### config.mk
export PLATFORM = asap7
export DESIGN_NAME = cam_stream_gen
export DESIGN_NICKNAME = d
export VERILOG_FILES = /design/src/rtl/cam_stream_gen.sv
export SDC_FILE = /design/constraint.sdc
export NUM_CORES = 1
export LEC_CHECK = 0
export BUFFER_PORTS_ARGS = -buffer_cell BUFx2_ASAP7_75t_R
export CAP_MARGIN = 20
export CORE_ASPECT_RATIO = 0.6
export CORE_MARGIN = 1
export CORE_UTILIZATION = 62
export CORNER = TC
export DETAILED_ROUTE_END_ITERATION = 6
export PLACE_DENSITY = 0.85
export SETUP_SLACK_MARGIN = 50.0
export SYNTH_ARGS = -nofsm -noshare
export SYNTH_HDL_FRONTEND = slang
export SYNTH_SLANG_ARGS = --single-unit
### constraint.sdc
# times in ps, capacitances in fF
create_clock -name clk -period 1086 [get_ports clk]
set_input_delay 108.6 -clock clk [delete_from_list [all_inputs] [get_ports clk]]
set_output_delay 108.6 -clock clk [all_outputs]
set_load 0.5 [all_outputs]
### src/rtl/cam_stream_gen.sv
// OV7670-style camera transmitter: divided PCLK plus HREF/VSYNC/8-bit RGB444 pixel bus
// driven from an internal test-pattern engine, one whole frame at a time.
module cam_stream_gen #(
  parameter int H_ACTIVE    = 160,
  parameter int V_ACTIVE    = 120,
  parameter int H_BLANK     = 144,
  parameter int VSYNC_LINES = 3,
  parameter int V_BACK      = 17,
  parameter int V_FRONT     = 10,
  parameter int PCLK_DIV    = 2
) (
  input  logic        clk,
  input  logic        rst,
  input  logic        en,
  input  logic [1:0]  mode,
  input  logic [11:0] solid_color,
  output logic        CAM_pclk,
  output logic        CAM_href,
  output logic        CAM_vsync,
  output logic [7:0]  CAM_px_data,
  output logic        busy,
  output logic        frame_done,
  output logic [15:0] frame_cnt
);

  localparam int LINE  = 2 * H_ACTIVE + H_BLANK;
  localparam int HW    = $clog2(LINE);
  localparam int LW    = $clog2(VSYNC_LINES + V_BACK + V_ACTIVE + V_FRONT);
  localparam int DW    = $clog2(2 * PCLK_DIV);
  localparam int BAR_W = (H_ACTIVE / 8 > 0) ? H_ACTIVE / 8 : 1;

  localparam logic [DW-1:0] DIV_LAST    = DW'(2 * PCLK_DIV - 1);
  localparam logic [DW-1:0] DIV_HALF    = DW'(PCLK_DIV);
  localparam logic [HW-1:0] H_LAST      = HW'(LINE - 1);
  localparam logic [HW-1:0] H_ACT_BYTES = HW'(2 * H_ACTIVE);
  localparam logic [LW-1:0] VS_LAST     = LW'(VSYNC_LINES - 1);
  localparam logic [LW-1:0] VB_LAST     = LW'(V_BACK - 1);
  localparam logic [LW-1:0] VA_LAST     = LW'(V_ACTIVE - 1);
  localparam logic [LW-1:0] VF_LAST     = LW'(V_FRONT - 1);

  typedef enum logic [2:0] {IDLE, VSYNC, VBACK, ACTIVE, VFRONT} state_t;

  state_t      state_q, state_d;
  logic [DW-1:0] div_q, div_d;
  logic        pclk_q, pclk_d;
  logic [HW-1:0] hcnt_q, hcnt_d;
  logic [LW-1:0] lcnt_q, lcnt_d;
  logic [1:0]  mode_q, mode_d;
  logic [11:0] color_q, color_d;
  logic [15:0] frame_cnt_q, frame_cnt_d;
  logic        frame_done_q, frame_done_d;
  logic        href_q, href_d;
  logic        vsync_q, vsync_d;
  logic [7:0]  data_q, data_d;
  logic        tick;
  logic        start_frame;
  logic [LW-1:0] phase_last;
  logic [15:0] x, y, bar;
  logic [11:0] bar_color, pix;

  // Tick is the clk on which PCLK falls; all bus outputs are re-registered there.
  always_comb begin
    div_d  = (div_q == DIV_LAST) ? '0 : div_q + 1'b1;
    pclk_d = (div_d >= DIV_HALF);
    tick   = (div_q == DIV_LAST);
  end

  always_comb begin
    case (state_q)
      VSYNC:   phase_last = VS_LAST;
      VBACK:   phase_last = VB_LAST;
      ACTIVE:  phase_last = VA_LAST;
      default: phase_last = VF_LAST;
    endcase
  end

  always_comb begin
    state_d      = state_q;
    hcnt_d       = hcnt_q;
    lcnt_d       = lcnt_q;
    mode_d       = mode_q;
    color_d      = color_q;
    frame_cnt_d  = frame_cnt_q;
    frame_done_d = 1'b0;
    start_frame  = 1'b0;
    if (tick) begin
      if (state_q == IDLE) begin
        start_frame = en;
      end else if (hcnt_q != H_LAST) begin
        hcnt_d = hcnt_q + 1'b1;
      end else begin
        hcnt_d = '0;
        if (lcnt_q != phase_last) begin
          lcnt_d = lcnt_q + 1'b1;
        end else begin
          lcnt_d = '0;
          case (state_q)
            VSYNC:  state_d = VBACK;
            VBACK:  state_d = ACTIVE;
            ACTIVE: state_d = VFRONT;
            default: begin
              frame_done_d = 1'b1;
              frame_cnt_d  = frame_cnt_q + 16'd1;
              state_d      = IDLE;
              start_frame  = en;
            end
          endcase
        end
      end
      // Pattern settings are captured only at frame start so a frame never mixes modes.
      if (start_frame) begin
        state_d = VSYNC;
        mode_d  = mode;
        color_d = solid_color;
      end
    end
  end

  // Outputs are derived from the position about to be presented on the bus.
  always_comb begin
    x   = 16'(hcnt_d[HW-1:1]);
    y   = 16'(lcnt_d);
    bar = x / 16'(BAR_W);
    case (bar)
      16'd0:   bar_color = 12'hFFF;
      16'd1:   bar_color = 12'hFF0;
      16'd2:   bar_color = 12'h0FF;
      16'd3:   bar_color = 12'h0F0;
      16'd4:   bar_color = 12'hF0F;
      16'd5:   bar_color = 12'hF00;
      16'd6:   bar_color = 12'h00F;
      default: bar_color = 12'h000;
    endcase
    case (mode_d)
      2'd0:    pix = color_d;
      2'd1:    pix = bar_color;
      2'd2:    pix = {4'(x >> 4), 4'(y >> 3), frame_cnt_q[3:0]};
      default: pix = (((x ^ y) & 16'h0008) != 16'h0000) ? 12'h000 : color_d;
    endcase
    href_d  = (state_d == ACTIVE) && (hcnt_d < H_ACT_BYTES);
    vsync_d = (state_d == VSYNC);
    data_d  = 8'h00;
    if (href_d) data_d = hcnt_d[0] ? pix[7:0] : {4'h0, pix[11:8]};
  end

  always_ff @(posedge clk or negedge rst) begin
    if (!rst) begin
      state_q      <= IDLE;
      div_q        <= '0;
      pclk_q       <= 1'b0;
      hcnt_q       <= '0;
      lcnt_q       <= '0;
      mode_q       <= 2'd0;
      color_q      <= 12'h000;
      frame_cnt_q  <= 16'h0000;
      frame_done_q <= 1'b0;
      href_q       <= 1'b0;
      vsync_q      <= 1'b0;
      data_q       <= 8'h00;
    end else begin
      state_q      <= state_d;
      div_q        <= div_d;
      pclk_q       <= pclk_d;
      hcnt_q       <= hcnt_d;
      lcnt_q       <= lcnt_d;
      mode_q       <= mode_d;
      color_q      <= color_d;
      frame_cnt_q  <= frame_cnt_d;
      frame_done_q <= frame_done_d;
      href_q       <= href_d;
      vsync_q      <= vsync_d;
      data_q       <= data_d;
    end
  end

  assign CAM_pclk    = pclk_q;
  assign CAM_href    = href_q;
  assign CAM_vsync   = vsync_q;
  assign CAM_px_data = data_q;
  assign busy        = (state_q != IDLE);
  assign frame_done  = frame_done_q;
  assign frame_cnt   = frame_cnt_q;

endmodule

### asap7_excerpts/config.mk
# Some lines of asap7/config.mk
# The design's config.mk overrides what is set with ?=.
export DONT_USE_CELLS          = *x1p*_ASAP7* *xp*_ASAP7*
export DONT_USE_CELLS          += SDF* ICG*
export IO_PLACER_H             ?= M4
export IO_PLACER_V             ?= M5
export MIN_ROUTING_LAYER       ?= M2
export MIN_CLK_ROUTING_LAYER   ?= M4
export MAX_ROUTING_LAYER       ?= M7
### asap7_excerpts/tech.lef
# Some lines of asap7/lef/asap7_tech_1x_201209.lef
LAYER M2
  TYPE ROUTING ;
  DIRECTION HORIZONTAL ;
  WIDTH 0.018 ;
  PITCH 0.045 0.036 ;
END M2
LAYER M3
  TYPE ROUTING ;
  DIRECTION VERTICAL ;
  PITCH 0.036 ;
  WIDTH 0.018 ;
END M3
LAYER M4
  TYPE ROUTING ;
  DIRECTION HORIZONTAL ;
  PITCH 0.048 ;
  WIDTH 0.024 ;
END M4
LAYER M5
  TYPE ROUTING ;
  DIRECTION VERTICAL ;
  PITCH 0.048 ;
  WIDTH 0.024 ;
END M5
LAYER M6
  TYPE ROUTING ;
  DIRECTION HORIZONTAL ;
  PITCH 0.064 ;
  WIDTH 0.032 ;
END M6
LAYER M7
  TYPE ROUTING ;
  DIRECTION VERTICAL ;
  PITCH 0.064 ;
  WIDTH 0.032 ;
  TYPE ROUTING ;
  DIRECTION VERTICAL ;
END M7
# Some lines of asap7/lef/asap7sc7p5t_28_R_1x_220121a.lef
SITE asap7sc7p5t
  CLASS CORE ;
  SIZE 0.054 BY 0.270 ;
END asap7sc7p5t
### asap7_excerpts/setRC.tcl
# Some lines of asap7/setRC.tcl
# kohm/um and fF/um, for estimates until the routed wires are extracted.
set_layer_rc -layer M2 -resistance 4.62311E-02 -capacitance 1.84542E-01
set_layer_rc -layer M3 -resistance 3.63251E-02 -capacitance 1.53955E-01
set_layer_rc -layer M4 -resistance 2.03083E-02 -capacitance 1.89434E-01
set_layer_rc -layer M5 -resistance 1.93005E-02 -capacitance 1.71593E-01
set_layer_rc -layer M6 -resistance 1.18619E-02 -capacitance 1.76146E-01
set_layer_rc -layer M7 -resistance 1.25311E-02 -capacitance 1.47030E-01
set_wire_rc -signal -resistance 3.23151E-02 -capacitance 1.73323E-01
set_wire_rc -clock -resistance 5.13971E-02 -capacitance 1.44549E-01
### asap7_excerpts/cells.lib
/* Parts of the Liberty data used for synthesis and timing (excerpt, values as in the source). It
   holds, for a selection of cell families, the type with the most total area after synthesis of run
   1. Some cells of the worst setup path after synthesis of run 1 are included. Some of that path's
   arcs have their delay table, with only the index points near the path's slews and loads. Of an
   arc's conditions, only those that set its delay on the path are kept. Further tables are
   examples, with their first few index points only. All files have the units and conditions of the
   first. Other cells, attributes and tables are omitted. */
/* asap7/lib/NLDM/asap7sc7p5t_AO_RVT_TT_nldm_211120.lib.gz */
library (asap7sc7p5t_AO_RVT_TT_nldm_211120) {
  delay_model : table_lookup;
  capacitive_load_unit (1,ff);
  leakage_power_unit : "1pW";
  time_unit : "1ps";
  voltage_unit : "1V";
  nom_temperature : 25;
  nom_voltage : 0.7;
  operating_conditions (PVT_0P7V_25C) {
    process : 1;
    temperature : 25;
    voltage : 0.7;
  }
  lu_table_template (delay_template_7x7_x1) {
    variable_1 : input_net_transition;
    variable_2 : total_output_net_capacitance;
  }
  cell (AO32x1_ASAP7_75t_R) {
    area : 0.11664;
    pin (Y) {
      direction : output;
      function : "(A1 * A2 * A3) + (B1 * B2)";
      timing () {
        related_pin : "A1";
        timing_sense : positive_unate;
        timing_type : combinational;
        when : "(A2 * A3 * B1 * !B2)";
        cell_rise (delay_template_7x7_x1) {
          index_1 ("10, 20");
          index_2 ("0.72, 1.44");
          values ( \
            "23.6547, 27.4155", \
            "26.7533, 30.5041" \
          );
        }
      }
    }
    pin (A1) {
      direction : input;
      capacitance : 0.502399;
    }
    pin (A2) {
      direction : input;
      capacitance : 0.416872;
    }
    pin (A3) {
      direction : input;
      capacitance : 0.465327;
    }
    pin (B1) {
      direction : input;
      capacitance : 0.443051;
    }
    pin (B2) {
      direction : input;
      capacitance : 0.401133;
    }
  }
}
/* asap7/lib/NLDM/asap7sc7p5t_INVBUF_RVT_TT_nldm_220122.lib.gz */
library (asap7sc7p5t_INVBUF_RVT_TT_nldm_211120) {
  lu_table_template (delay_template_7x7_x1) {
    variable_1 : input_net_transition;
    variable_2 : total_output_net_capacitance;
  }
  cell (BUFx6f_ASAP7_75t_R) {
    area : 0.1458;
    pin (Y) {
      direction : output;
      function : "A";
      timing () {
        related_pin : "A";
        timing_sense : positive_unate;
        timing_type : combinational;
        cell_fall (delay_template_7x7_x1) {
          index_1 ("10, 20, 40");
          index_2 ("5.76, 11.52, 23.04");
          values ( \
            "19.9362, 23.7036, 30.4251", \
            "23.4789, 27.2467, 33.9522", \
            "29.6023, 33.501, 40.2615" \
          );
        }
      }
    }
    pin (A) {
      direction : input;
      capacitance : 1.20287;
    }
  }
  cell (INVx1_ASAP7_75t_R) {
    area : 0.04374;
    leakage_power () {
      value : 51.1588;
    }
    pin (Y) {
      direction : output;
      function : "!A";
    }
    pin (A) {
      direction : input;
      capacitance : 0.619928;
    }
  }
  cell (INVx2_ASAP7_75t_R) {
    area : 0.05832;
    pin (Y) {
      direction : output;
      function : "!A";
      timing () {
        related_pin : "A";
        timing_sense : negative_unate;
        timing_type : combinational;
        cell_fall (delay_template_7x7_x1) {
          index_1 ("20, 40");
          index_2 ("2.88, 5.76");
          values ( \
            "12.9774, 18.1067", \
            "17.2747, 24.2315" \
          );
        }
      }
    }
    pin (A) {
      direction : input;
      capacitance : 1.19281;
    }
  }
}
/* asap7/lib/NLDM/asap7sc7p5t_OA_RVT_TT_nldm_211120.lib.gz */
library (asap7sc7p5t_OA_RVT_TT_nldm_211120) {
  cell (OA21x2_ASAP7_75t_R) {
    area : 0.10206;
    leakage_power () {
      value : 177.822;
    }
    pin (Y) {
      direction : output;
      function : "(A1 * B) + (A2 * B)";
    }
    pin (A1) {
      direction : input;
      capacitance : 0.554684;
    }
    pin (A2) {
      direction : input;
      capacitance : 0.584891;
    }
    pin (B) {
      direction : input;
      capacitance : 0.572654;
    }
  }
}
/* asap7/lib/NLDM/asap7sc7p5t_SEQ_RVT_TT_nldm_220123.lib */
library (asap7sc7p5t_SEQ_RVT_TT_nldm_220123) {
  lu_table_template (delay_template_7x7) {
    variable_1 : input_net_transition;
    variable_2 : total_output_net_capacitance;
  }
  power_lut_template (passive_power_template_7x1) {
    variable_1 : input_transition_time;
  }
  cell (DFFASRHQNx1_ASAP7_75t_R) {
    area : 0.37908;
    leakage_power () {
      value : 288.555;
    }
    pin (QN) {
      direction : output;
      function : "IQN";
      timing () {
        related_pin : "CLK";
        timing_sense : non_unate;
        timing_type : rising_edge;
        cell_fall (delay_template_7x7) {
          index_1 ("5, 10");
          index_2 ("2.88, 5.76");
          values ( \
            "67.2161, 80.6453", \
            "68.9454, 82.3745" \
          );
        }
      }
    }
    pin (CLK) {
      direction : input;
      capacitance : 0.462899;
      internal_power () {
        when : "(!D * !RESETN * !SETN * !QN)";
        rise_power (passive_power_template_7x1) {
          index_1 ("5, 10, 20");
          values ( \
            "0.267014, 0.264108, 0.259228" \
          );
        }
      }
    }
    pin (D) {
      direction : input;
      capacitance : 0.561679;
    }
    pin (RESETN) {
      direction : input;
      capacitance : 0.73979;
    }
    pin (SETN) {
      direction : input;
      capacitance : 1.07945;
    }
    ff (IQN,IQNN) {
      clear : "!SETN";
      clocked_on : "CLK";
      next_state : "!D";
      preset : "!RESETN";
    }
  }
}
/* asap7/lib/NLDM/asap7sc7p5t_SIMPLE_RVT_TT_nldm_211120.lib.gz */
library (asap7sc7p5t_SIMPLE_RVT_TT_nldm_211120) {
  lu_table_template (delay_template_7x7_x1) {
    variable_1 : input_net_transition;
    variable_2 : total_output_net_capacitance;
  }
  power_lut_template (power_template_7x7_x1) {
    variable_1 : input_transition_time;
    variable_2 : total_output_net_capacitance;
  }
  cell (NAND2x1_ASAP7_75t_R) {
    area : 0.08748;
    leakage_power () {
      value : 91.2355;
    }
    pin (Y) {
      direction : output;
      function : "(!A) + (!B)";
    }
    pin (A) {
      direction : input;
      capacitance : 0.990183;
    }
    pin (B) {
      direction : input;
      capacitance : 0.990331;
    }
  }
  cell (OR4x1_ASAP7_75t_R) {
    area : 0.10206;
    pin (Y) {
      direction : output;
      function : "(A) + (B) + (C) + (D)";
      timing () {
        related_pin : "B";
        timing_sense : positive_unate;
        timing_type : combinational;
        cell_fall (delay_template_7x7_x1) {
          index_1 ("20, 40, 80");
          index_2 ("0.72, 1.44");
          values ( \
            "37.5363, 41.6042", \
            "42.1769, 46.2311", \
            "49.3899, 53.6617" \
          );
        }
      }
    }
    pin (A) {
      direction : input;
      capacitance : 0.596175;
    }
    pin (B) {
      direction : input;
      capacitance : 0.551855;
    }
    pin (C) {
      direction : input;
      capacitance : 0.547777;
    }
    pin (D) {
      direction : input;
      capacitance : 0.567232;
    }
  }
  cell (XNOR2x2_ASAP7_75t_R) {
    area : 0.16038;
    leakage_power () {
      value : 236.537;
    }
    pin (Y) {
      direction : output;
      function : "(A * B) + (!A * !B)";
      internal_power () {
        related_pin : "B";
        when : "!A";
        rise_power (power_template_7x7_x1) {
          index_1 ("5, 10, 20");
          index_2 ("1.44, 2.88, 5.76");
          values ( \
            "0.489691, 0.497529, 0.505231", \
            "0.485732, 0.493245, 0.500665", \
            "0.479902, 0.487415, 0.495257" \
          );
        }
      }
    }
    pin (A) {
      direction : input;
      capacitance : 0.972655;
    }
    pin (B) {
      direction : input;
      capacitance : 0.940348;
    }
  }
}
=== Word level (Yosys, flattened, before mapping) ===
Index checks and enable logic that the tools add are counted.

* Register bits after elaboration: 64
* Input bits: 17
* Output and inout port bits: 29

* Add/subtract/negate cells: 4
* Divide/modulo/power cells: 1
* $lt $le $gt $ge: 2
* Eq/ne operators: 16
* Muxes and demuxes: 34
* Bitwise logic cells: 5
* Reductions and logical operators: 7

{| class="wikitable"
|+ Operators by type and width
! operator !! number
|-
| one-hot mux 12 bit (7 select lines) || 1
|-
| equality test 16 x 3 -> 1 bit, second input constant || 3
|-
| 2-to-1 mux 8 bit || 6
|-
| 2-to-1 mux 12 bit || 3
|-
| one-hot mux 12 bit (3 select lines) || 1
|-
| equality test 16 x 2 -> 1 bit, second input constant || 2
|-
| 2-to-1 mux 9 bit || 3
|-
| one-hot mux 7 bit (3 select lines) || 1
|-
| adder 16 x 1 -> 16 bit, second input constant || 1
|-
| divider 8 x 5 -> 16 bit, second input constant || 1
|-
| equality test 16 x 1 -> 1 bit, second input constant || 1
|-
| logical NOT 16 bit || 1
|-
| 2-to-1 mux 3 bit || 5
|-
| 2-to-1 mux 1 bit || 10
|-
| adder 9 x 1 -> 9 bit, second input constant || 1
|-
| equality test 3 x 2 -> 1 bit, second input constant || 3
|-
| < comparator 9 bit, second input constant || 1
|-
| != test 9 bit, second input constant || 1
|-
| one-hot mux 3 bit (3 select lines) || 1
|-
| adder 8 x 1 -> 8 bit, second input constant || 1
|-
| != test 8 bit || 1
|-
| equality test 3 x 1 -> 1 bit, second input constant || 2
|-
| 2-to-1 mux 2 bit || 3
|-
| AND reduction 5 bit || 1
|-
| 11 further kinds || 15
|}

=== Depth between registers and ports, before layout ===
Gate-level depths: netlist of run 1.

* Word-level depth: 13
* Gate-level depth with buffers: 14
* Gate-level depth less buffers: 10

=== Least setup slack after synthesis of run 1 ===
No wires, ideal clock.

* Kind: reg-to-reg
* Start: reg hcnt_q[0]
* End: reg data_q[0], in the netlist CAM_px_data[0]
* Arrival: 442.7 ps
* Required time: 1064.5 ps
* Setup slack: 621.8 ps
* Stages on the path, launching flop included: 14
* Path buffers: 3
* Period minus slack after synthesis: 464.2 ps
* Path through: DFFASRHQNx1 -> OR4x1 -> OR4x1 -> BUFx3 -> OR3x1 -> AOI21x1 -> AOI21x1 -> BUFx6f -> OAI21x1 -> INVx2 -> BUFx3 -> NAND2x1 -> AND2x2 -> AO32x1

* Cells in the longest elaborated chain, start to end: 10
* Elaborated cells between the ends (all ways): 39
* Classes of those cells: 1 x add/sub; 1 x div; 1 x order compare; 10 x eq/ne; 22 x mux; 1 x bitwise; 3 x reduce/logical

{| class="wikitable"
|+ RTL lines
! item !! RTL line !! source
|-
| from (decl) || 46 || <nowiki>logic [HW-1:0] hcnt_q, hcnt_d;</nowiki>
|-
| from (signal assigned) || 164 || <nowiki>hcnt_q <= hcnt_d;</nowiki>
|-
| != test 9 bit * || 89 || <nowiki>end else if (hcnt_q != H_LAST) begin</nowiki>
|-
| 2-to-1 mux 1 bit * || 89 ||
|-
| 2-to-1 mux 1 bit * || 87 || <nowiki>if (state_q == IDLE) begin</nowiki>
|-
| 2-to-1 mux 1 bit * || 86 || <nowiki>if (tick) begin</nowiki>
|-
| 2-to-1 mux 2 bit * || 111 || <nowiki>if (start_frame) begin</nowiki>
|-
| 2-to-1 mux 2 bit * || 86 ||
|-
| via mode_d[1] || 48 || <nowiki>logic [1:0] mode_q, mode_d;</nowiki>
|-
| equality test 2 bit, or another cell as far along || 134 || <nowiki>case (mode_d)</nowiki>
|-
| one-hot mux 12 bit (3 select lines) * || 134 ||
|-
| 2-to-1 mux 8 bit * (2 in series) || 143 || <nowiki>if (href_d) data_d = hcnt_d[0] ? pix[7:0] : {4'h0, pix[11:8]};</nowiki>
|-
| via data_d[0] || 54 || <nowiki>logic [7:0] data_q, data_d;</nowiki>
|-
| to (signal assigned) || 172 || <nowiki>data_q <= data_d;</nowiki>
|-
| to (decl) || 54 ||
|}

Mark *: on every way through the listed nets, which the timed path passes. The rest lies on a longest branch. The select of a mux whose other input is x is not followed.
A chain may end at the register's enable or synchronous reset.

=== Final worst setup path of run 1 ===
* Start: reg hcnt_q[6]
* End: reg data_q[1], in the netlist CAM_px_data[1]

* Cells in the longest elaborated chain, start to end: 10
* Elaborated cells between the ends (all ways): 39
* Classes of those cells: 1 x add/sub; 1 x div; 1 x order compare; 10 x eq/ne; 22 x mux; 1 x bitwise; 3 x reduce/logical

{| class="wikitable"
|+ RTL lines
! item !! RTL line !! source
|-
| adder 9 x 1 -> 9 bit or != test 9 bit (tied branches) || 90, 89 ||
|-
| 2-to-1 mux 9 bit or 2-to-1 mux 1 bit (tied branches) || 89 ||
|-
| 2-to-1 mux 9 bit or 2-to-1 mux 1 bit (tied branches) || 87 ||
|-
| 2-to-1 mux 9 bit or 2-to-1 mux 1 bit (tied branches) || 86 ||
|-
| divider 8 x 5 -> 16 bit, or another cell as far along || 123 || <nowiki>bar = x / 16'(BAR_W);</nowiki>
|-
| equality test 16 x 3 -> 1 bit, or another cell as far along || 124 || <nowiki>case (bar)</nowiki>
|-
| one-hot mux 12 bit (7 select lines), or another cell as far along || 124 ||
|-
| one-hot mux 12 bit (3 select lines) || 134 ||
|-
| 2-to-1 mux 8 bit || 143 ||
|-
| 2-to-1 mux 8 bit * || 143 ||
|-
| via data_d[1] || 54 ||
|}

Marks and branches as above.

=== Cells and area after synthesis of run 1, for the excerpt's cell types ===
{| class="wikitable"
|+ Instances and area
! library cell !! number !! area of all instances (um2)
|-
| DFFASRHQNx1 || 63 || 23.882
|-
| XNOR2x2 || 20 || 3.208
|-
| OA21x2 || 26 || 2.654
|-
| NAND2x1 || 29 || 2.537
|-
| INVx1 || 55 || 2.406
|-
| OR4x1 || 11 || 1.123
|-
| AO32x1 || 4 || 0.467
|-
| BUFx6f || 2 || 0.292
|-
| INVx2 || 1 || 0.058
|-
| other types (25) || 175 || 19.479
|-
| all cells || 386 || 56.104
|}

=== Worst setup path after synthesis of run 1, arc by arc ===
No wires, ideal clock.

* Kind: reg-to-reg
* Launch clock arrival: 0.0 ps

{| class="wikitable"
|+ Arcs
! library cell !! timing arc !! transitions !! slew at the input (ps) !! fanout !! load capacitance (fF) !! arc delay (ps) !! arrival at the output (ps)
|-
| DFFASRHQNx1 || CLK -> QN || rise -> fall || 0.0 || 5 || 3.74 || 69.5 || 69.5
|-
| OR4x1 || D -> Y || fall -> fall || 43.6 || 8 || 4.35 || 59.7 || 129.2
|-
| OR4x1 || B -> Y || fall -> fall || 38.3 || 1 || 0.63 || 41.3 || 170.5
|-
| BUFx3 || A -> Y || fall -> fall || 13.7 || 8 || 5.08 || 24.8 || 195.3
|-
| OR3x1 || C -> Y || fall -> fall || 16.1 || 1 || 1.13 || 32.4 || 227.7
|-
| AOI21x1 || B -> Y || fall -> rise || 14.9 || 7 || 6.03 || 34.3 || 261.9
|-
| AOI21x1 || A2 -> Y || rise -> fall || 58.4 || 2 || 1.79 || 20.4 || 282.3
|-
| BUFx6f || A -> Y || fall -> fall || 27.3 || 10 || 7.79 || 27.1 || 309.3
|-
| OAI21x1 || A2 -> Y || fall -> rise || 14.0 || 5 || 3.61 || 24.1 || 333.4
|-
| INVx2 || A -> Y || rise -> fall || 38.6 || 6 || 3.26 || 17.9 || 351.3
|-
| BUFx3 || A -> Y || fall -> fall || 19.7 || 10 || 5.23 || 27.2 || 378.5
|-
| NAND2x1 || B -> Y || fall -> rise || 16.4 || 3 || 1.56 || 16.0 || 394.4
|-
| AND2x2 || B -> Y || rise -> rise || 21.9 || 3 || 1.50 || 24.7 || 419.1
|-
| AO32x1 || A1 -> Y || rise -> rise || 12.5 || 1 || 0.56 || 23.6 || 442.7
|}

* Arrival: 442.7 ps
* Required time: 1064.5 ps
* Setup slack: 621.8 ps

==> metrics, run 1 <==
grt ovf 0; setup skew after layout ~4.7 ps; worst setup slack after layout about 540 ps; final sum of negative setup slack 0 ps; Worst-Margin Slew about 190 ps; hold bufs inserted after CTS 0; worst hold path cell count 0; HP Start div_q[0]; largest vdd supply drop 0.000773 V; wire length of the first global-routing pass 1690 um; Max-cap violations 0; clock transition time at the flip-flop clock pins of the worst setup and hold paths around 23 ps; data arrival time of the critical path approximately 600 ps; number of nets with antenna violations after detailed routing 0; Max clock buf depth 2; Final setup violation count 0; per-cell via count in the routed design 7.30; pre-CTS setup slack approximately 550 ps; H-tree levels 3; Worst R2R Start hcnt_q[6]; result of the run finished clean; Crit. End Element flip-flop; DIE WIDTH 14.3 um; vertical extent of the die between 9 and 10 um; minimum setup slack among reg-to-reg paths 541 ps; hold worst-path end div_q[0]; delay of the slowest critical-path stage 97 ps; capturing point of the worst reg2reg path CAM_px_data[1]; estimated wirelength of the detail-placed design 825 um; final routed wire length divided by cell count 1.92 um; placeable core area 85.7 um^2; Max Fanout on Critical Path 15; GP Congestion 0.575; RSZ-0062 raised after global routing false; worst hold path type reg2reg; library cells used by synthesis 34; WL final 1050 um; Layout Area Growth over Synthesis 14.7%; root cell of the clock tree BUFx4_ASAP7_75t_R; highest metal layer used by the detailed router M5; chain of cells forming the critical path OR4x1 -> OR4x1 -> OR3x1 -> AOI21x1 -> AOI21x1 -> OAI21x1 -> INVx2 -> OA211x2 -> OA21x2 -> AO32x1; Design Power 0.000164 W; syn_area_per_cell 0.145 um^2; post-synthesis instance total about 390; global-route total usage across every layer approximately a tenth; routed length on M2 between 400 and 500 um; part of the Yosys area used for sequential elements 42.6%; flip-flop and latch count after synthesis 63; initial core utilization 65.5%; Vias 3991; FP Rows 26; count of pins over their slew limit 0; number of warnings issued by yosys 1; clock buffer count from CTS 9; initial drt markers 158; sinks on the clock net 63; net count of the finished layout between 500 and 600; post-route clock period utilization 50.2%; number of instances resized during post-cts repair 0; clock latency on the worst-skew pair around 64 ps; maximum achievable frequency 1840 MHz; clock tree from TritonCTS built; Synth Cell Area 56.1 um^2; pin count of the biggest net entering global routing 64; remaining max-slew budget at the tightest pin 39.3%; number of cells traversed by the worst register-to-register path 10; M3 WL post-DR 452 um; area of the die 134 um^2; Antenna Cells 0; Static Leak 48.7 nW; Port Buffer Count 45; cell family with the largest share of critical-path delay compound AO/OA/AOI/OAI gates; critical path data required time 1143 ps; critical path start-end classification reg2reg; min cycle time layout 545 ps; M4 layer wire length in the routed design between 150 and 200 um; Hold Violations, Final 0; Worst setup SP type flip-flop; vias in the first global route 3392; total buffers and inverters traversed by the critical path 1; post-CTS setup buffers 0; Crit-path slowest cell DFFASRHQNx1_ASAP7_75t_R; fraction of final layout cells with drive strength greater than 1 32.3%; post-route core utilization 75.1%; drc violations 0; total power divided by cell area 2540 nW/um^2; number of placed I/O pins 46; detailed-routing iteration count for the pre-antenna-repair pass 4
## flip-flops by register name, indices dropped and copies added, names as in the netlist
name / cells
div_q: 2
CAM_vsync: 1
frame_cnt: 16
lcnt_q: 8
hcnt_q: 9
color_q: 12
mode_q: 2
frame_done: 1
state_q: 3
CAM_px_data: 8
CAM_href: 1
## logic make-up after synthesis
family          after synthesis  synth area share [%]
compound gates               97                  22.1
xor+xnor                     26                  7.43
fa+ha+maj                     1                 0.234
buf+inv                      73                  6.94
flops                        63                  42.6
other cells                   1                0.0780
simple gates                125                  20.7
## layer usage
layer	vias up	global-route usage, %
M1	1485	-
M2	2143	26.1
M3	335	16.5
M4	28	3.51
M5	0	2.67
M6	0	0
M7	-	0
## worst max path at each step
stage,startpoint,endpoint,cells past startpoint
finish,hcnt_q[6],CAM_px_data[1],10
global placement,hcnt_q[6],CAM_px_data[2],10
detailed placement,hcnt_q[6],CAM_px_data[2],10
floorplan,hcnt_q[0],CAM_px_data[0],13
CTS,hcnt_q[6],CAM_px_data[2],10
global route,hcnt_q[6],CAM_px_data[1],10
## cell usage in the layout (no fill, tap or decap), drive strengths merged, types with 7 or more instances in the layout
cell type,n
AND2,12
AND3,12
AO21,16
AO211,9
AO221,11
AOI21,7
BUF,58
DFFASRHQN,63
INV,62
NAND2,29
NOR2,11
OA21,26
OAI21,10
OR2,8
OR3,25
OR4,11
OR5,10
TIEHI,63
XNOR2,20
## synth_stat cells
cell	number	share of area (%)
INVx4_ASAP7_75t_R	1	0.16
INVx1_ASAP7_75t_R	55	4.3
OR3x1_ASAP7_75t_R	25	3.9
XNOR2x2_ASAP7_75t_R	20	5.7
AND3x1_ASAP7_75t_R	12	1.9
DFFASRHQNx1_ASAP7_75t_R	63	43
BUFx3_ASAP7_75t_R	2	0.31
AND2x2_ASAP7_75t_R	12	1.9
OA22x2_ASAP7_75t_R	4	1.0
INVx2_ASAP7_75t_R	1	0.10
BUFx2_ASAP7_75t_R	12	1.6
NOR3x1_ASAP7_75t_R	1	0.29
NAND2x1_ASAP7_75t_R	29	4.5
OAI21x1_ASAP7_75t_R	10	2.1
NAND3x1_ASAP7_75t_R	1	0.29
MAJx2_ASAP7_75t_R	1	0.23
AO32x1_ASAP7_75t_R	4	0.83
OR2x2_ASAP7_75t_R	8	1.2
NOR2x1_ASAP7_75t_R	11	1.7
AO31x2_ASAP7_75t_R	2	0.83
OA31x2_ASAP7_75t_R	1	0.39
AND4x1_ASAP7_75t_R	5	0.91
OA21x2_ASAP7_75t_R	26	4.7
OA211x2_ASAP7_75t_R	6	1.2
XOR2x2_ASAP7_75t_R	6	1.7
BUFx6f_ASAP7_75t_R	2	0.52
AO211x2_ASAP7_75t_R	9	3.7
OR4x1_ASAP7_75t_R	11	2.0
AOI221x1_ASAP7_75t_R	1	0.36
AO21x1_ASAP7_75t_R	16	2.5
AO221x1_ASAP7_75t_R	11	2.9
TIEHIx1_ASAP7_75t_R	1	0.078
AOI21x1_ASAP7_75t_R	7	1.5
OR5x1_ASAP7_75t_R	10	2.1
## area by class of cell
class / instances / area [um^2]
Clock inverter: 5 / 0.467
Tie cell: 63 / 2.76
Sequential cell: 63 / 23.9
Clock buffer: 11 / 1.33
Fill cell: 432 / 21.3
Multi-Input combinational cell: 249 / 28.3
Inverter: 57 / 2.55
Tap cell: 52 / 1.52
Timing Repair Buffer: 47 / 3.57
## stage by stage
stage,cell area [um^2],std cells,hold WS (ps)
final,64.4,547,64.9
after global routing,64.4,547,63.8
after CTS,64.4,547,64.9
after detailed placement,62.6,531,62.3
after global placement,62.4,530,60.3
after floorplan,58.8,448,56.9
## power breakdown
part           switching [W]  internal [W]  total [W]  leakage, nW
logic              0.0000253     0.0000249  0.0000502         36.6
registers         0.00000510     0.0000557  0.0000608         9.90
clock network      0.0000277     0.0000249  0.0000526         2.25
Note: power is estimated with default switching activity, not from simulation.
==> run 2, diff against run 1 <==
Settings changed: CORE_UTILIZATION 62 to 59, PLACE_DENSITY 0.85 to 0.82.
Clock period 1086 ps to 536 ps, I/O delays scaled along.
==> metrics, run 2 (same netlist as run 1, synthesis figures left out) <==
delay of the slowest critical-path stage 77 ps (was 97 ps); global-route total usage across every layer 9.85% (was 9.87%); area of the die 139 um^2 (was 134 um^2); vertical extent of the die 9.55 um (was 9.37 um); Max clock buf depth 2 (unchanged); Worst setup SP type flip-flop (unchanged); result of the run finished clean (unchanged); Crit. End Element flip-flop (unchanged); capturing point of the worst reg2reg path CAM_px_data[3] (was CAM_px_data[1]); WL final 1070 um (was 1050 um); GP Congestion 0.578 (was 0.575); initial core utilization 61.4% (was 65.5%); worst hold path type in2async (was reg2reg); final sum of negative setup slack 0 ps (unchanged); filler cell count in the final layout 443 (was 432); Crit-path slowest cell OR5x2_ASAP7_75t_R (was DFFASRHQNx1_ASAP7_75t_R); placeable core area 91.3 um^2 (was 85.7 um^2); cell family with the largest share of critical-path delay simple AND/OR/NAND/NOR gates (was compound AO/OA/AOI/OAI gates); final routed wire length divided by cell count 1.91 um (was 1.92 um); pin count of the biggest net entering global routing 35 (was 64); detailed-routing iteration count for the pre-antenna-repair pass 4 (unchanged); critical path start-end classification reg2reg (unchanged); Layout Area Growth over Synthesis 16.2% (was 14.7%); DIE WIDTH 14.6 um (was 14.3 um); Worst-Margin Slew 133 ps (was 194 ps); Vias 4041 (was 3991); pre-CTS setup slack 57.5 ps (was 549 ps); worst setup slack after layout 59.1 ps (was 541 ps); Max Fanout on Critical Path 8 (was 15); RSZ-0062 raised after global routing false (unchanged); net count of the finished layout 516 (was 507); minimum setup slack among reg-to-reg paths 59 ps (was 541 ps); FP Rows 27 (was 26); clock tree from TritonCTS built (unchanged); total power divided by cell area 5200 nW/um^2 (was 2540 nW/um^2); Worst R2R Start hcnt_q[1] (was hcnt_q[6]); clock latency on the worst-skew pair 63 ps (was 64 ps); chain of cells forming the critical path OR4x1 -> OR5x2 -> OR3x1 -> AOI221x1 -> XNOR2x2 -> MAJx2 -> OA22x2 -> AO221x1 -> OA211x2 (was OR4x1 -> OR4x1 -> OR3x1 -> AOI21x1 -> AOI21x1 -> OAI21x1 -> INVx2 -> OA211x2 -> OA21x2 -> AO32x1); sinks on the clock net 63 (unchanged); fraction of final layout cells with drive strength greater than 1 34.1% (was 32.3%); drc violations 0 (unchanged); H-tree levels 3 (unchanged); post-route clock period utilization 89.0% (was 50.2%); hold bufs inserted after CTS 0 (unchanged); initial drt markers 132 (was 158); Max-cap violations 0 (unchanged); per-cell via count in the routed design 7.24 (was 7.30); total buffers and inverters traversed by the critical path 0 (was 1); largest vdd supply drop 0.00151 V (was 0.000773 V); vias in the first global route 3527 (was 3392); data arrival time of the critical path 534 ps (was 602 ps); root cell of the clock tree BUFx4_ASAP7_75t_R (unchanged); top library cells by usage in the layout, fill and taps aside 63 x DFFASRHQNx1_ASAP7_75t_R, 63 x TIEHIx1_ASAP7_75t_R, 54 x INVx1_ASAP7_75t_R (was 63 x DFFASRHQNx1_ASAP7_75t_R, 63 x TIEHIx1_ASAP7_75t_R, 55 x INVx1_ASAP7_75t_R); worst hold margin 10.6 ps (was 64.9 ps); Final setup violation count 0 (unchanged); maximum achievable frequency 2100 MHz (was 1840 MHz); critical path data required time 594 ps (was 1143 ps); count of pins over their slew limit 0 (unchanged); min cycle time layout 477 ps (was 545 ps); remaining max-slew budget at the tightest pin 58.3% (was 39.3%); setup skew after layout 4.20 ps (was 4.74 ps); wire length of the first global-routing pass 1730 um (was 1690 um); Port Buffer Count 45 (unchanged); estimated wirelength of the detail-placed design 821 um (was 825 um); number of placed I/O pins 46 (unchanged); Hold Violations, Final 0 (unchanged); max FFs per register 16 (unchanged); grt ovf 0 (unchanged); number of cells traversed by the worst register-to-register path 9 (was 10); Static Leak 50.2 nW (was 48.7 nW); Antenna Cells 0 (unchanged); clock buffer count from CTS 9 (unchanged); number of nets with antenna violations after detailed routing 0 (unchanged); clock transition time at the flip-flop clock pins of the worst setup and hold paths 21 ps (was 23 ps)
[run 2: how the worst max path moves through the flow]
stage / startpoint / endpoint / slack [ps] / cells past startpoint
3_3_place_gp: hcnt_q[0] / CAM_px_data[3] / 64 / 9
3_5_place_dp: hcnt_q[0] / CAM_px_data[3] / 58 / 9
5_1_grt: hcnt_q[0] / CAM_px_data[3] / 52 / 9
6_report: hcnt_q[1] / CAM_px_data[3] / 59 / 9
2_1_floorplan: hcnt_q[0] / CAM_px_data[0] / 72 / 13
4_1_cts: hcnt_q[0] / CAM_px_data[3] / 54 / 9
[run 2: routing by layer]
| layer | GRT usage [%] | routed length, um | vias up |
|---|---|---|---|
| M2 | 24.4 | 409 | 2170 |
| M1 | - | - | 1503 |
| M4 | 3.58 | 155 | 39 |
| M5 | 3.02 | 30 | 0 |
| M7 | 0 | 0 | - |
| M6 | 0 | 0 | 0 |
| M3 | 17.6 | 471 | 329 |
[run 2: what timing repair did]
item | CTS | global route
setup buffers | 0 | 2
resized for setup | 0 | 3
setup endpoints to repair | 0 | 5
[run 2: per-stage QoR]
stage / cells / power, W / utilization (%) / instance area, um^2
after detailed placement: 540 / 0.000227 / 69.1 / 63.1
after CTS: 556 / 0.000336 / 71.2 / 65.0
final: 558 / 0.000339 / 71.4 / 65.2
after floorplan: 448 / 0.000213 / - / 58.8
after global placement: 540 / 0.000226 / 69.1 / 63.1
after global routing: 558 / 0.000350 / 71.4 / 65.2
[run 2: report_power, final]
group	leakage (nW)	internal, W	switching [W]
clock	2.37	0.0000578	0.0000524
combinational	37.9	0.0000533	0.0000525
sequential	9.90	0.000113	0.0000100
total	50.2	0.000224	0.000115
[run 2: area by class of cell]
class	count	area (um^2)	share of cell area, %
Inverter	57	2.57	3.94
Multi-Input combinational cell	249	28.3	43.4
Sequential cell	63	23.9	36.6
Timing Repair Buffer	56	4.24	6.51
Tie cell	63	2.76	4.23
Clock inverter	3	0.262	0.403
Clock buffer	13	1.60	2.46
Tap cell	54	1.57	2.42
==> run 3, diff against run 2 <==
Settings changed: REMOVE_ABC_BUFFERS from default to 1.
==> metrics, run 3 (same netlist as run 1, synthesis figures left out) <==
Layout Area Growth over Synthesis 16.1% (was 16.2%); top library cells by usage in the layout, fill and taps aside 63 x DFFASRHQNx1_ASAP7_75t_R, 63 x TIEHIx1_ASAP7_75t_R, 55 x INVx1_ASAP7_75t_R (was 63 x DFFASRHQNx1_ASAP7_75t_R, 63 x TIEHIx1_ASAP7_75t_R, 54 x INVx1_ASAP7_75t_R); critical path start-end classification reg2reg (unchanged); Max Fanout on Critical Path 8 (unchanged); fraction of final layout cells with drive strength greater than 1 34.1% (unchanged); Design Power 0.000334 W (was 0.000339 W); sinks on the clock net 63 (unchanged); total buffers and inverters traversed by the critical path 0 (unchanged); routed length on M2 440 um (was 409 um); cell family with the largest share of critical-path delay simple AND/OR/NAND/NOR gates (unchanged); wire length of the first global-routing pass 1700 um (was 1730 um); H-tree levels 3 (unchanged); worst hold path type in2reg (was in2async); clock latency on the worst-skew pair 63 ps (about the same); GP Congestion 0.584 (was 0.578); RSZ-0062 raised after global routing false (unchanged); root cell of the clock tree BUFx4_ASAP7_75t_R (unchanged); hold bufs inserted after CTS 0 (unchanged); FP Rows 27 (unchanged); maximum achievable frequency 2100 MHz (about the same); initial drt markers 82 (was 132); Switch Pwr 0.000118 W (was 0.000115 W); Hold Violations, Final 0 (unchanged); count of pins over their slew limit 0 (unchanged); Static Leak 50.2 nW (about the same); net count of the finished layout 516 (unchanged); Crit-path slowest cell DFFASRHQNx1_ASAP7_75t_R (was OR5x2_ASAP7_75t_R); Max clock buf depth 2 (unchanged); Worst-Margin Slew 198 ps (was 133 ps); Max-cap violations 0 (unchanged); fraction of power spent switching nets 35.4% (was 33.9%); Layout Cells excl Fill 558 (unchanged); number of placed I/O pins 46 (unchanged); hold worst-path end color_q[0]; final cell area excluding filler cells 65.1 um^2 (was 65.2 um^2); Vias 4036 (was 4041); HP Start solid_color[0]; setup skew after layout 4.65 ps (was 4.20 ps); detailed-routing iteration count for the pre-antenna-repair pass 4 (unchanged); vias in the first global route 3534 (was 3527); final routed wire length divided by cell count 1.95 um (was 1.91 um); critical path data required time 592 ps (was 594 ps); capturing point of the worst reg2reg path CAM_px_data[3] (unchanged); delay of the slowest critical-path stage 84 ps (was 77 ps); per-cell via count in the routed design 7.23 (was 7.24); placeable core area 91.3 um^2 (unchanged); remaining max-slew budget at the tightest pin 38.3% (was 58.3%); power share of the sequential group 36.7% (was 36.3%); Cell Area, Placed 63.0 um^2 (was 63.1 um^2); chain of cells forming the critical path OR4x1 -> OR5x2 -> OA31x2 -> NAND2x1 -> XNOR2x2 -> MAJx2 -> OA22x2 -> AO221x1 -> OA211x2 (was OR4x1 -> OR5x2 -> OR3x1 -> AOI221x1 -> XNOR2x2 -> MAJx2 -> OA22x2 -> AO221x1 -> OA211x2); filler cell count in the final layout 498 (was 443); initial core utilization 61.4% (unchanged); area of the die 139 um^2 (unchanged); max FFs per register 16 (unchanged); fraction of power consumed by the clock network 31.9% (was 32.5%); M3 WL post-DR 475 um (was 471 um); Pint 0.000216 W (was 0.000224 W); Worst setup SP type flip-flop (unchanged); Final setup violation count 0 (unchanged); M4 layer wire length in the routed design 145 um (was 155 um); estimated wirelength of the detail-placed design 825 um (was 821 um); Antenna Cells 0 (unchanged); min cycle time layout 477 ps (about the same); Crit. End Element flip-flop (unchanged); part of the power in combinational logic 31.4% (was 31.2%); data arrival time of the critical path 533 ps (was 534 ps); final sum of negative setup slack 0 ps (unchanged); global-route total usage across every layer 9.74% (was 9.85%); result of the run finished clean (unchanged); placed cells 539 (was 540); pin count of the biggest net entering global routing 64 (was 35); largest vdd supply drop 0.00146 V (was 0.00151 V); drc violations 0 (unchanged); total power divided by cell area 5130 nW/um^2 (was 5200 nW/um^2); number of cells traversed by the worst register-to-register path 9 (unchanged); WL final 1090 um (was 1070 um); post-route clock period utilization 89.0% (about the same); clock buffer count from CTS 9 (unchanged); grt ovf 0 (unchanged); worst hold path cell count 2; DIE WIDTH 14.6 um (unchanged); vertical extent of the die 9.55 um (unchanged); minimum setup slack among reg-to-reg paths 59 ps (about the same); Port Buffer Count 45 (unchanged); clock transition time at the flip-flop clock pins of the worst setup and hold paths 23 ps (was 21 ps); number of nets with antenna violations after detailed routing 0 (unchanged); clock tree from TritonCTS built (unchanged); Worst R2R Start div_q[0] (was hcnt_q[1])
==> run 3: cell types whose count changed in the layout (fill, tap and decap cells not counted), sizes merged <==
cell / previous run / this run
INV: 60 / 62
BUF: 69 / 67
==> run 3: routing by layer <==
layer,part of all wire (%),vias up,track usage (%)
M5,2.5,0,2.52
M3,44,280,16.9
M4,13,38,3.38
M2,40,2215,25.2
M7,0,-,0
M1,-,1503,-
M6,0,0,0
==> run 3: area by class of cell <==
type	instances	area, um^2	share of cell area (%)
tie cells	63	2.76	4.23
flip-flops and latches	63	23.9	36.7
clock buffers	11	1.33	2.04
repair buffers	56	4.24	6.51
well taps	54	1.57	2.42
clock inverters	5	0.467	0.716
multi-input cells	249	28.3	43.5
inverters	57	2.55	3.92
==> run 3: power groups by stage <==
stage          Combinational [W]  Sequential, W  Clock, W
6_report                0.000105       0.000123  0.000107
5_1_grt                 0.000109       0.000123  0.000112
3_3_place_gp           0.0000998       0.000126         0
4_1_cts                 0.000101       0.000123  0.000107
2_1_floorplan          0.0000856       0.000125         0
3_5_place_dp            0.000101       0.000126         0
==> run 3: worst register-to-register path, stage delays in order, from the launching register on <==
cell                     delay (ps)
DFFASRHQNx1_ASAP7_75t_R          84
OR4x1_ASAP7_75t_R                57
OR5x2_ASAP7_75t_R                76
OA31x2_ASAP7_75t_R               47
NAND2x1_ASAP7_75t_R              31
XNOR2x2_ASAP7_75t_R              50
MAJx2_ASAP7_75t_R                30
OA22x2_ASAP7_75t_R               30
AO221x1_ASAP7_75t_R              31
OA211x2_ASAP7_75t_R              35
==> run 3: stage by stage <==
step | setup slack [ps] | hold WS, ps | util (%)
after global placement | 59.6 | 61.4 | 69.0
after CTS | 51.4 | 12.3 | 71.0
final | 59.1 | 13.2 | 71.3
after floorplan | -13.8 | 32.4 | -
after detailed placement | 56.9 | 62.9 | 69.0
after global routing | 50.0 | 9.11 | 71.3
==> run 3: worst max path at each step <==
stage / cells past startpoint / from / slack (ps) / to
after floorplan: 10 / hcnt_q[6] / -14 / CAM_px_data[0]
final: 9 / div_q[0] / 59 / CAM_px_data[3]
after CTS: 9 / hcnt_q[0] / 51 / CAM_px_data[3]
after detailed placement: 9 / hcnt_q[0] / 57 / CAM_px_data[3]
after global placement: 9 / hcnt_q[7] / 60 / CAM_px_data[3]
after global routing: 10 / state_q[1] / 50 / CAM_px_data[0]
==> run 3: what timing repair did <==
action | 4_1_cts | 5_1_grt
setup buffers | 0 | 3
setup endpoints to repair | 0 | 4
resized for setup | 0 | 3
